File: src/rtl/dm_arb_pkg.sv
// dm_arb_pkg: shared FSM encodings, master IDs and wait-counter width helper for dm_arbiter.
package dm_arb_pkg;
  typedef enum logic [1:0] {ST_IDLE = 2'd0, ST_LOCK0 = 2'd1, ST_LOCK1 = 2'd2} state_e;
  localparam logic MST0 = 1'b0;
  localparam logic MST1 = 1'b1;
  function automatic int wait_w(input int limit);
    return (limit < 1) ? 1 : $clog2(limit + 1);
  endfunction
endpackage

File: src/rtl/dm_arb_starve_cnt.sv
// dm_arb_starve_cnt: saturating count of consecutive denied m1 cycles; sat_o flags the override point.
module dm_arb_starve_cnt #(
  parameter int STARVE_LIMIT = 4
) (
  input  logic clk,
  input  logic rst,
  input  logic inc_i,
  input  logic clr_i,
  output logic sat_o
);
  import dm_arb_pkg::*;
  localparam int W = wait_w(STARVE_LIMIT);
  logic [W-1:0] cnt_q, cnt_d;
  assign sat_o = cnt_q == W'(STARVE_LIMIT);
  always_comb cnt_d = clr_i ? '0 : (inc_i && !sat_o) ? cnt_q + 1'b1 : cnt_q;
  always_ff @(posedge clk) cnt_q <= rst ? '0 : cnt_d;
endmodule

File: src/rtl/dm_arbiter.sv
// dm_arbiter: two-master data-memory arbiter, m0 priority, m1 starvation override, bounded lock tenure.
// Define ARB_TRACE_EN to print every granted write in the memory trace format.
module dm_arbiter #(
  parameter int STARVE_LIMIT = 4,
  parameter int MAX_LOCK     = 3
) (
  input  logic        clk,
  input  logic        reset,
  input  logic        m0_req,
  input  logic        m0_we,
  input  logic        m0_lock,
  input  logic [31:0] m0_addr,
  input  logic [31:0] m0_wdata,
  input  logic [31:0] m0_pc,
  input  logic        m1_req,
  input  logic        m1_we,
  input  logic        m1_lock,
  input  logic [31:0] m1_addr,
  input  logic [31:0] m1_wdata,
  input  logic [31:0] m1_pc,
  output logic        m0_gnt,
  output logic        m0_rvalid,
  output logic [31:0] m0_rdata,
  output logic        m1_gnt,
  output logic        m1_rvalid,
  output logic [31:0] m1_rdata,
  output logic [31:0] dm_addr,
  output logic [31:0] dm_wdata,
  output logic [31:0] dm_pc,
  output logic        dm_we,
  input  logic [31:0] dm_rdata
);
  import dm_arb_pkg::*;
  localparam int LW = $clog2(MAX_LOCK + 1);
  state_e        state_q;
  logic [LW-1:0] lock_cnt_q;
  logic          m0_rvalid_q, m1_rvalid_q;
  logic [31:0]   m0_rdata_q, m1_rdata_q;
  logic          sat, any, sel, lock, last;
  dm_arb_starve_cnt #(.STARVE_LIMIT(STARVE_LIMIT)) u_starve (
    .clk   (clk),
    .rst   (reset),
    .inc_i (m1_req && !m1_gnt),
    .clr_i (!m1_req || m1_gnt),
    .sat_o (sat)
  );
  // The starvation override is only honoured in ST_IDLE; a lock owner is never preempted.
  always_comb begin
    m0_gnt   = !reset && m0_req && (state_q == ST_LOCK0 || (state_q == ST_IDLE && !(m1_req && sat)));
    m1_gnt   = !reset && m1_req && (state_q == ST_LOCK1 || (state_q == ST_IDLE && (sat || !m0_req)));
    any      = m0_gnt || m1_gnt;
    sel      = m1_gnt ? MST1 : MST0;
    lock     = (sel == MST1) ? m1_lock : m0_lock;
    last     = lock_cnt_q == LW'(MAX_LOCK - 1);
    dm_addr  = !any ? '0 : (sel == MST1) ? m1_addr : m0_addr;
    dm_wdata = !any ? '0 : (sel == MST1) ? m1_wdata : m0_wdata;
    dm_pc    = !any ? '0 : (sel == MST1) ? m1_pc : m0_pc;
    dm_we    = any && ((sel == MST1) ? m1_we : m0_we);
  end
  always_ff @(posedge clk) begin
    if (reset) begin
      state_q     <= ST_IDLE;
      lock_cnt_q  <= '0;
      m0_rvalid_q <= 1'b0;
      m1_rvalid_q <= 1'b0;
      m0_rdata_q  <= '0;
      m1_rdata_q  <= '0;
    end else begin
      m0_rvalid_q <= m0_gnt && !m0_we;
      m1_rvalid_q <= m1_gnt && !m1_we;
      if (m0_gnt && !m0_we) m0_rdata_q <= dm_rdata;
      if (m1_gnt && !m1_we) m1_rdata_q <= dm_rdata;
      if (state_q == ST_IDLE) begin
        if (any && lock && MAX_LOCK > 1) begin
          state_q    <= (sel == MST1) ? ST_LOCK1 : ST_LOCK0;
          lock_cnt_q <= LW'(1);
        end
      end else if (!any || !lock || last) begin
        state_q    <= ST_IDLE;
        lock_cnt_q <= '0;
      end else begin
        lock_cnt_q <= lock_cnt_q + 1'b1;
      end
    end
  end
  assign m0_rvalid = m0_rvalid_q;
  assign m1_rvalid = m1_rvalid_q;
  assign m0_rdata  = m0_rdata_q;
  assign m1_rdata  = m1_rdata_q;
`ifdef ARB_TRACE_EN
  always_ff @(posedge clk)
    if (dm_we) $display("%s%d@%h: *%h <= %h", m1_gnt ? "M1 " : "M0 ", $time, dm_pc, dm_addr, dm_wdata);
`else
`endif
endmodule

File: config.mk
export PLATFORM = asap7
export DESIGN_NAME = dm_arbiter
export DESIGN_NICKNAME = d
export VERILOG_FILES = /design/src/rtl/dm_arb_pkg.sv /design/src/rtl/dm_arb_starve_cnt.sv /design/src/rtl/dm_arbiter.sv
export SDC_FILE = /design/constraint.sdc
export NUM_CORES = 1
export LEC_CHECK = 0
export BUFFER_PORTS_ARGS = -buffer_cell BUFx2_ASAP7_75t_R
export CORE_UTILIZATION = 39
export CORNER = TC
export DETAILED_ROUTE_END_ITERATION = 7
export PLACE_DENSITY_LB_ADDON = 0.1
export SLEW_MARGIN = 20
export SYNTH_ARGS = -nofsm -noshare
export SYNTH_HDL_FRONTEND = slang
export SYNTH_SLANG_ARGS = --single-unit
File: constraint.sdc
# times in ps, capacitances in fF
create_clock -name clk -period 265 [get_ports clk]
set_clock_uncertainty 20 [all_clocks]
set_input_delay 13.25 -clock clk [delete_from_list [all_inputs] [get_ports clk]]
set_output_delay 13.25 -clock clk [all_outputs]
set_load 2 [all_outputs]
==> summary.txt, run 1 <==
Synth
  – #FFs+latches synth: 73
  – Post-Syn Area: 72.4 um2
  – Syn Inst Count: 661
  – Syn_nets: 893
  – Synth Warn #: 1
  – Syn_area_per_cell: 0.109 um2
  – Seq/Total Area, Yosys: 29.4%
  – Dominant synthesized flop cell: DFFHQNx1
  – Synth unique cells: 29
  – Async SR Flop Fraction: 0%

Worst setup path
  – Worst R2R Path Depth: 7
  – CP peak stage delay: 65 ps
  – WP data required: 232 ps
  – Crit path max-delay family: compound AO/OA/AOI/OAI gates
  – CP Capture Type: output port
  – CP Buf/Inv Count: 2
  – R2R Path Start: state_q[0]$_SDFFE_PP0P_
  – Crit Path Class: reg2out
  – Internal reg-to-reg setup slack: -28 ps
  – R2R Path End: m0_rdata[24]$_SDFFE_PP0P_
  – CP max-delay cell: DFFHQNx1
  – CP Cell Sequence: NAND2x2, AO31x2, NAND2x1, BUFx24, AO21x1, AND2x2, BUFx6f
  – Crit path DAT: 332 ps
  – Startpoint Class: register
  – Crit-path max FO: 57

Place
  – Place WS: -12.9 ps
  – IO buf count: 396
  – Routability congestion estimate: 0.591
  – Cells after DPL: 1134
  – DPL Wire Length: 1930 um

STA
  – Max Transition Viols Final: 0
  – Fin crit period: 365 ps
  – Final-report setup violation count: 166
  – Final Hold Violating Endpoints: 0
  – Worst setup slack after layout: -100 ps
  – Highest Clock Rate: 2740 MHz
  – RSZ-0062 raised after global routing: yes
  – Tcrit/Tclk final: 138%
  – Slew @ Worst Pin: 105 ps
  – Rel. slew slack: 67.2%

Route
  – Final wirelength: 2560 um
  – DRC viols: 0
  – Drt first pass iters: 4
  – WL M2: 855 um
  – M3 routed WL: 1080 um
  – Final ANT Viol Nets: 0
  – Mean number of vias per cell: 6.41
  – Vias: 7919
  – Wirelength per Cell: 2.07 um
  – DR WL M4: 397 um
  – DR iter-0 viols: 175

Worst hold path
  – Hold/Removal Path Class: in2reg
  – Min-Delay Startpoint: dm_rdata[2]
  – Hold path endpoint: m1_rdata[2]$_SDFFE_PP0P_
  – Worst hold stages: 4

Floorplan
  – Die ar.: 244 um2
  – Die X: 15.6 um
  – Die Ht: 15.6 um
  – Top Ports: 397
  – Core box area: 183 um2
  – Initial core utilization: 39.5%
  – Row Count: 50

GRT
  – First-pass GRT wire length: 3800 um
  – GRT overflow: 0
  – Gr usage total: 12.1%
  – Vias in the first global route: 7294
  – Pin count of the biggest net entering global routing: 66

Clock tree
  – Total CTS buffers: 9
  – Clk root buf: BUFx4
  – # H-tree levels: 3
  – Bufs on Longest Clock Path: 2
  – Clock latency on the worst-skew pair: 63 ps
  – CTS tree: done
  – Clock slew at reported path FFs: 25 ps
  – Clock sinks: 73

Power
  – Peak supply drop: 3870 uV
  – Leakage: 126 nW
  – Power per cell area: 8430 nW/um2

Layout
  – Fill cell count: 1018
  – Non-Filler Instances: 1235
  – Register area: 21.3 um2
  – Share of cells above drive strength 1: 68.3%
  – P&R area growth vs syn: 60.3%
  – Nets: 1362
  – Multi-input gate area: 42.4 um2
  – Antenna cells: 0

Status
  – Failing checks: setup timing
  – Outcome: finished, violations left

Flow run
  – Max-cap violation count: 0
## power by group
| group | switching, W | total [W] | internal [W] |
|---|---|---|---|
| logic | 0.000140 | 0.000339 | 0.000199 |
| clock network | 0.000124 | 0.000292 | 0.000167 |
| registers | 0.00000495 | 0.000348 | 0.000343 |
| total | 0.000269 | 0.000978 | 0.000709 |
## worst max path at each step
stage / start / endpoint / slack (ps) / cells after the start
3_3_place_gp: state_q[1]$_SDFFE_PP0P_ / dm_pc[19] / -11 / 8
6_report: state_q[1]$_SDFFE_PP0P_ / dm_addr[13] / -100 / 7
3_5_place_dp: state_q[1]$_SDFFE_PP0P_ / dm_pc[19] / -13 / 8
4_1_cts: state_q[1]$_SDFFE_PP0P_ / dm_pc[19] / -86 / 8
2_1_floorplan: state_q[1]$_SDFFE_PP0P_ / dm_pc[0] / -9 / 8
5_1_grt: state_q[1]$_SDFFE_PP0P_ / dm_addr[13] / -106 / 7
## what timing repair did
| item | 4_1_cts | 5_1_grt |
|---|---|---|
| resized for setup | 29 | 61 |
| setup endpoints to repair | 165 | 168 |
| gates cloned | 8 | 1 |
| setup buffers | 4 | 2 |
| hold endpoints to repair | 71 | 4 |
| pin swaps | 3 | 4 |
| hold buffers | 68 | 4 |
## cell type report
cell class	count	area share (%)
repair buffers	520	37.3
multi-input cells	450	36.5
flip-flops and latches	73	18.4
inverters	76	2.99
well taps	100	2.51
clock buffers	14	1.89
clock inverters	2	0.377
## state kept, by name, indices dropped and copies added (netlist names)
signal and flops:
state_q 2, lock_cnt_q 2, m0_rvalid 1, u_starve.cnt_q 3, m0_rdata 32, m1_rvalid 1
m1_rdata 32
## cells by family after synthesis
group	synth area share, %
and+or+nand+nor	34.0
AOI/OAI and AO/OA	24.3
DFF	29.4
xor gates and xnor gates	0.222
buffers and inverters	12.0
## cells in the mapped netlist (4+ instances only)
library cell   n  area [um2]
BUFx2         37        2.70
OR2x2         64        5.60
AND2x2        97        8.49
DFFHQNx1      73        21.3
BUFx3         15        1.31
AO21x1        99        8.66
BUFx6f         6       0.875
AND3x1        99        8.66
INVx1         74        3.24
BUFx4f         4       0.467
OA211x2       66        7.70
## cell usage in the layout, fill, tap and decap left out, drive strengths merged
cell type,netlist,routed
NAND2,3,3
AO22,1,1
OR4,2,2
AO21,99,99
AND4,3,3
DFFHQN,73,73
OR2,64,64
BUF,62,534
AND2,97,97
AOI21,3,3
AO31,1,1
NOR2,2,2
OA21,2,2
AOI22,1,1
XOR2,1,1
AND3,99,99
OA211,66,66
INV,76,77
NAND3,1,1
OR3,1,1
CKINVDC,0,1
AND5,3,3
AOI211,1,1
## per-stage QoR
step	area [um2]	total power [W]	util, %	setup TNS, ps	hold slack, ps
detailed placement	104	0.000662	56.7	-1346	40.3
CTS	113	0.000967	61.9	-9270	0.391
floorplan	72.9	0.000541	-	-717	-4.70
global route	116	0.00100	63.4	-11333	0.0841
finish	116	0.000978	63.4	-10159	2.46
global placement	104	0.000662	56.7	-1095	39.6
## worst min-delay path, delay by kind of cell
kind | cells | cell delay (ps)
simple gates | 1 | 18
buf+inv | 2 | 31
compound gates | 1 | 21
## per-layer routing
layer,global-route usage (%),part of all wire (%)
M2,24.7,33
M5,5.83,8.8
M4,6.97,16
M3,22.2,42
M7,0,0
M6,0,0
No activity file was read; power rests on OpenSTA's default activity.
==> run 2, diff against run 1 <==
--- a/config.mk
+++ b/config.mk
@@ -8,6 +8,7 @@
 export BUFFER_PORTS_ARGS = -buffer_cell BUFx2_ASAP7_75t_R
 export CORE_UTILIZATION = 39
 export CORNER = TC
+export CTS_CLUSTER_SIZE = 28
 export DETAILED_ROUTE_END_ITERATION = 7
 export PLACE_DENSITY_LB_ADDON = 0.1
 export SLEW_MARGIN = 20
==> constraint.sdc (replaced) <==
# times in ps, capacitances in fF
create_clock -name clk -period 430 [get_ports clk]
set_clock_uncertainty 20 [all_clocks]
set_input_delay 21.5 -clock clk [delete_from_list [all_inputs] [get_ports clk]]
set_output_delay 21.5 -clock clk [all_outputs]
set_load 2 [all_outputs]
==> run 2 against run 1 <==
Effect of this change: the run now ends clean; worst setup slack gained 110 ps; critical path type unchanged; combinational power shrank 46%; sequential power shrank 38%; die area is the same; first-iteration DRC count grew 29%; worst hold slack gained 3.5 ps; non-clock buffer count shrank 71; via count shrank 5.6%; clock-buffer cell count is the same.
==> summary.txt, run 2 (same netlist as run 1, synthesis figures left out) <==
Clock tree
  – Bufs on Longest Clock Path: 2 (unchanged)
  – Clk root buf: BUFx4 (unchanged)
  – Clock sinks: 73 (unchanged)
  – Clock slew at reported path FFs: 23 ps (was 25 ps)
  – CTS tree: done (unchanged)
  – Clock latency on the worst-skew pair: 62 ps (was 63 ps)
  – # H-tree levels: 3 (unchanged)
  – Total CTS buffers: 9 (unchanged)

Place
  – DPL Wire Length: 1870 um (was 1930 um)
  – Routability congestion estimate: 0.588 (was 0.591)
  – IO buf count: 396 (unchanged)
  – Cells after DPL: 1105 (was 1134)

STA
  – Final-report setup violation count: 0 (was 166)
  – Fin crit period: 421 ps
  – Max Transition Viols Final: 0 (unchanged)
  – Highest Clock Rate: 2380 MHz
  – Final Hold Violating Endpoints: 0 (unchanged)
  – Slew @ Worst Pin: 160 ps (was 105 ps)
  – Setup TNS Final: 0 ps (was -10159 ps)
  – Tcrit/Tclk final: 97.8%
  – Rel. slew slack: 50.0% (was 67.2%)
  – RSZ-0062 raised after global routing: no (was yes)

Flow run
  – Max-cap violation count: 0 (unchanged)

Worst setup path
  – R2R Path End: m1_rdata[3]$_SDFFE_PP0P_ (was m0_rdata[24]$_SDFFE_PP0P_)
  – CP peak stage delay: 70 ps (was 65 ps)
  – Worst R2R Path Depth: 6 (was 7)
  – Internal reg-to-reg setup slack: 74 ps (was -28 ps)
  – CP Buf/Inv Count: 2 (unchanged)
  – Worst Setup SP: state_q[0]$_SDFFE_PP0P_ (was state_q[1]$_SDFFE_PP0P_)
  – CP endpoint: dm_addr[12] (was dm_addr[13])
  – Crit path max-delay family: simple AND/OR/NAND/NOR gates (was compound AO/OA/AOI/OAI gates)
  – Startpoint Class: register (unchanged)
  – R2R Path Start: u_starve.cnt_q[2]$_SDFFE_PP0P_ (was state_q[0]$_SDFFE_PP0P_)
  – CP max-delay cell: DFFHQNx2 (was DFFHQNx1)
  – Crit-path max FO: 75 (was 57)
  – CP Capture Type: output port (unchanged)
  – Crit Path Class: reg2out (unchanged)
  – WP data required: 389 ps (was 232 ps)
  – Crit path DAT: 379 ps (was 332 ps)
  – CP Cell Sequence: NAND2x2, NOR2x2, BUFx6f, AND3x1, AO21x1, AND2x2, BUFx2 (was NAND2x2, AO31x2, NAND2x1, BUFx24, AO21x1, AND2x2, BUFx6f)
  – Total stage count of the critical path: 7 (unchanged)

Layout
  – Nets: 1293 (was 1362)
  – Most common cell after layout, fill and taps aside: BUFx2 (unchanged)
  – Antenna cells: 0 (unchanged)
  – Post-layout util: 57.5% (was 63.4%)
  – Non-Filler Instances: 1165 (was 1235)
  – P&R area growth vs syn: 45.5% (was 60.3%)
  – Share of cells above drive strength 1: 66.1% (was 68.3%)
  – Commonest non-fill, non-tap cells in the layout: 439 x BUFx2, 99 x AND3x1, 99 x AO21x1, 97 x AND2x2, 74 x INVx1 (was 443 x BUFx2, 99 x AND3x1, 99 x AO21x1, 97 x AND2x2)

Route
  – Drt first pass iters: 4 (unchanged)
  – DR iter-0 viols: 226 (was 175)
  – DRC viols: 0 (unchanged)
  – Wirelength per Cell: 2.12 um (was 2.07 um)
  – Final wirelength: 2470 um (was 2560 um)
  – Final ANT Viol Nets: 0 (unchanged)
  – Vias: 7475 (was 7919)
  – Mean number of vias per cell: 6.42 (was 6.41)

Floorplan
  – Die Ht: 15.6 um (unchanged)
  – Die X: 15.6 um (unchanged)
  – Die ar.: 244 um2 (unchanged)
  – Top Ports: 397 (unchanged)
  – Initial core utilization: 39.5% (unchanged)
  – Row Count: 50 (unchanged)
  – Core box area: 183 um2 (unchanged)

GRT
  – GRT overflow: 0 (unchanged)
  – First-pass GRT wire length: 3650 um (was 3800 um)
  – Vias in the first global route: 6690 (was 7294)
  – Pin count of the biggest net entering global routing: 98 (was 66)
  – Gr usage total: 11.6% (was 12.1%)

Power
  – Leakage: 105 nW (was 126 nW)
  – Peak supply drop: 1820 uV (was 3870 uV)
  – Power per cell area: 5130 nW/um2 (was 8430 nW/um2)
  – Power Total: 0.000540 W (was 0.000978 W)

Worst hold path
  – Hold/Removal Path Class: in2reg (unchanged)
  – Min-Delay Startpoint: m0_lock (was dm_rdata[2])

Status
  – Outcome: finished, final reports clean (was finished, violations left)
==> run 2: worst min path at each step <==
| stage | end | slack (ps) | cells after the start |
|---|---|---|---|
| CTS | state_q[1]$_SDFFE_PP0P_ | 3 | 5 |
| floorplan | u_starve.cnt_q[0]$_SDFFE_PP0P_ | 4 | 1 |
| detailed placement | u_starve.cnt_q[1]$_SDFFE_PP0P_ | 33 | 2 |
| finish | state_q[1]$_SDFFE_PP0P_ | 6 | 5 |
| global placement | u_starve.cnt_q[1]$_SDFFE_PP0P_ | 33 | 2 |
| global route | state_q[1]$_SDFFE_PP0P_ | 6 | 5 |
==> run 2: layout make-up <==
type,instances,area (um2)
Clock buffer,14,1.74
Clock inverter,1,0.0729
Fill cell,1085,77.7
Inverter,76,3.35
Multi-Input combinational cell,452,42.7
Sequential cell,73,21.3
Tap cell,100,2.92
Timing Repair Buffer,449,33.2
==> run 2: tightest hold or removal path: stages <==
cell	delay, ps
BUFx2	15
AND3x1	16
AOI22x1	10
NOR2x1	15
AND2x2	23
==> run 2: repair_timing <==
action | in CTS | in global routing
endpoints found under the setup margin | 65 | 55
hold buffers | 41 | 0
setup buffers | 0 | 2
gates resized for setup | 2 | 0
pin swaps | 1 | 0
hold endpoints to repair | 71 | 0
gates cloned | 1 | 1
==> run 2: routing by layer <==
metal / vias up / GRT usage [%] / routed length (um)
M4: 225 / 7.05 / 383
M5: 0 / 5.26 / 208
M1: 3014 / - / -
M6: 0 / 0 / 0
M3: 623 / 20.1 / 994
M2: 3613 / 25.0 / 881
M7: - / 0 / 0
==> run 2: per-stage QoR <==
stage | hold slack [ps] | setup slack [ps] | instance area, um2
2_1_floorplan | 3.55 | 147 | 72.4
3_3_place_gp | 32.9 | 55.8 | 100
3_5_place_dp | 32.6 | 52.5 | 100
4_1_cts | 2.74 | 8.65 | 105
5_1_grt | 5.91 | 1.34 | 105
6_report | 5.94 | 9.44 | 105
==> run 2: power breakdown <==
part	internal [W]	switching [W]	total [W]
Clock	0.0000746	0.0000671	0.000142
Sequential	0.000211	0.00000342	0.000215
Combinational	0.000102	0.0000808	0.000183
Total	0.000389	0.000151	0.000540
==> run 3, diff against run 2 <==
--- a/config.mk
+++ b/config.mk
@@ -6,11 +6,13 @@
 export NUM_CORES = 1
 export LEC_CHECK = 0
 export BUFFER_PORTS_ARGS = -buffer_cell BUFx2_ASAP7_75t_R
+export CORE_ASPECT_RATIO = 0.7
+export CORE_MARGIN = 1
 export CORE_UTILIZATION = 39
 export CORNER = TC
 export CTS_CLUSTER_SIZE = 28
 export DETAILED_ROUTE_END_ITERATION = 7
-export PLACE_DENSITY_LB_ADDON = 0.1
+export PLACE_DENSITY_LB_ADDON = 0.3
 export SLEW_MARGIN = 20
 export SYNTH_ARGS = -nofsm -noshare
 export SYNTH_HDL_FRONTEND = slang
==> run 3 against run 2 <==
Effect of this change: routed wire length down 1.2%; total power up 7.9%; flip-flop and latch count unchanged; critical path depth unchanged; worst setup slack worse by 5.0 ps; worst hold slack worse by 3.2 ps; die area up 0.35%; largest power group unchanged; highest routed layer unchanged.
==> summary.txt, run 3 (same netlist as run 1, synthesis figures left out) <==
Status
  – Outcome: finished, final reports clean (unchanged)

Worst hold path
  – Hold/Removal Path Class: in2reg (unchanged)
  – Min-Delay Startpoint: m0_lock (unchanged)

STA
  – Highest Clock Rate: 2350 MHz (was 2380 MHz)
  – Final-report setup violation count: 0 (unchanged)
  – Final Hold Violating Endpoints: 0 (unchanged)
  – Setup TNS Final: 0 ps (unchanged)
  – Slew @ Worst Pin: 180 ps (was 160 ps)
  – RSZ-0062 raised after global routing: no (unchanged)
  – Tcrit/Tclk final: 99.0% (was 97.8%)
  – Rel. slew slack: 43.9% (was 50.0%)
  – Max Transition Viols Final: 0 (unchanged)
  – Worst setup slack after layout: 4.45 ps (was 9.44 ps)
  – Fin crit period: 426 ps (was 421 ps)

Floorplan
  – Die Ht: 13.4 um (was 15.6 um)
  – Initial core utilization: 40.2% (was 39.5%)
  – Top Ports: 397 (unchanged)
  – Row Count: 41 (was 50)
  – Die ar.: 245 um2 (was 244 um2)
  – Die X: 18.3 um (was 15.6 um)
  – Core box area: 180 um2 (was 183 um2)

Place
  – Cells after DPL: 1088 (was 1105)
  – Routability congestion estimate: 0.594 (was 0.588)
  – IO buf count: 396 (unchanged)
  – Cell Area, Placed: 99.5 um2 (was 100 um2)
  – DPL Wire Length: 1890 um (was 1870 um)
  – Place WS: 86.3 ps (was 52.5 ps)

Route
  – Final ANT Viol Nets: 0 (unchanged)
  – Mean number of vias per cell: 6.57 (was 6.42)
  – DRC viols: 0 (unchanged)
  – M3 routed WL: 909 um (was 994 um)
  – Uppermost routed layer: M5 (unchanged)
  – Wirelength per Cell: 2.13 um (was 2.12 um)
  – WL M2: 779 um (was 881 um)
  – Final wirelength: 2440 um (was 2470 um)
  – DR iter-0 viols: 281 (was 226)
  – Vias: 7511 (was 7475)
  – Drt first pass iters: 3 (was 4)
  – DR WL M4: 458 um (was 383 um)

Power
  – Leakage: 106 nW (was 105 nW)
  – Peak supply drop: 3130 uV (was 1820 uV)
  – Power per cell area: 5530 nW/um2 (was 5130 nW/um2)

Worst setup path
  – WP data required: 389 ps (about the same)
  – CP Capture Type: output port (unchanged)
  – Startpoint Class: register (unchanged)
  – Worst Setup SP: state_q[1]$_SDFFE_PP0P_ (was state_q[0]$_SDFFE_PP0P_)
  – R2R Path Start: state_q[0]$_SDFFE_PP0P_ (was u_starve.cnt_q[2]$_SDFFE_PP0P_)
  – Crit path DAT: 384 ps (was 379 ps)
  – Crit Path Class: reg2out (unchanged)
  – Crit-path max FO: 97 (was 75)

Layout
  – Post-layout util: 58.5% (was 57.5%)
  – Non-Filler Instances: 1144 (was 1165)
  – P&R area growth vs syn: 45.4% (was 45.5%)
  – Antenna cells: 0 (unchanged)
  – Share of cells above drive strength 1: 66.1% (about the same)
  – Commonest non-fill, non-tap cells in the layout: 435 x BUFx2, 99 x AND3x1, 99 x AO21x1, 97 x AND2x2, 74 x INVx1 (was 439 x BUFx2, 99 x AND3x1, 99 x AO21x1, 97 x AND2x2, 74 x INVx1)
  – Nets: 1289 (was 1293)
  – Most common cell after layout, fill and taps aside: BUFx2 (unchanged)
  – Post-route cell area: 105 um2 (about the same)

Clock tree
  – Clk root buf: BUFx4 (unchanged)
  – CTS tree: done (unchanged)
  – Clock sinks: 73 (unchanged)
  – Clock latency on the worst-skew pair: 62 ps (about the same)
  – # H-tree levels: 3 (unchanged)
  – Bufs on Longest Clock Path: 2 (unchanged)
  – Total CTS buffers: 9 (unchanged)
  – Clock slew at reported path FFs: 24 ps (was 23 ps)

GRT
  – Pin count of the biggest net entering global routing: 98 (unchanged)
  – First-pass GRT wire length: 3630 um (was 3650 um)
  – Gr usage total: 11.5% (was 11.6%)
  – GRT overflow: 0 (unchanged)
  – Vias in the first global route: 6951 (was 6690)

Flow run
  – Max-cap violation count: 0 (unchanged)
[run 3: metrics by stage]
step                      hold slack, ps  total power (W)
final                               2.74         0.000582
after floorplan                     3.55         0.000331
after CTS                          0.175         0.000583
after detailed placement            33.3         0.000399
after global placement              34.0         0.000399
after global routing               0.610         0.000600
[run 3: layout make-up]
type	count	area (um2)
Clock buffer	14	2.27
Clock inverter	2	0.423
Multi-Input combinational cell	450	42.4
Inverter	76	3.35
Sequential cell	73	21.3
Timing Repair Buffer	447	33.1
Fill cell	1052	74.7
Tap cell	82	2.39
[run 3: metal layers]
layer / vias to the layer above / track usage [%]
M7: - / 0
M6: 0 / 0
M5: 0 / 7.68
M4: 268 / 9.91
M3: 669 / 17.7
M2: 3571 / 22.4
M1: 3003 / -
[run 3: where the power goes]
part | internal, W | leakage, nW | switching [W]
sequential | 0.000211 | 16.3 | 0.00000337
combinational | 0.000102 | 86.7 | 0.0000806
clock | 0.000109 | 3.46 | 0.0000763
[run 3: repair_timing]
action                                  in CTS  in global routing
hold buffers                                37                  1
setup buffers                                0                  2
endpoints found under the setup margin       0                 78
resized for setup                            0                  3
hold endpoints to repair                    71                  1
[run 3: critical path, cell delays in order (launching register included)]
cell	delay (ps)
DFFHQNx1	64
NAND2x2	23
AO31x2	39
BUFx10	37
AND3x1	45
AO21x1	17
AND2x2	20
BUFx2	21
[run 3: final timing paths]
kind                          endpoint  slack, ps  depth (start not counted)
max                         dm_addr[9]          4                          7
min            state_q[1]$_SDFFE_PP0P_          3                          5
max reg2reg  m1_rdata[28]$_SDFFE_PP0P_        104                          5
min reg2reg  m1_rdata[12]$_SDFFE_PP0P_         55                          2
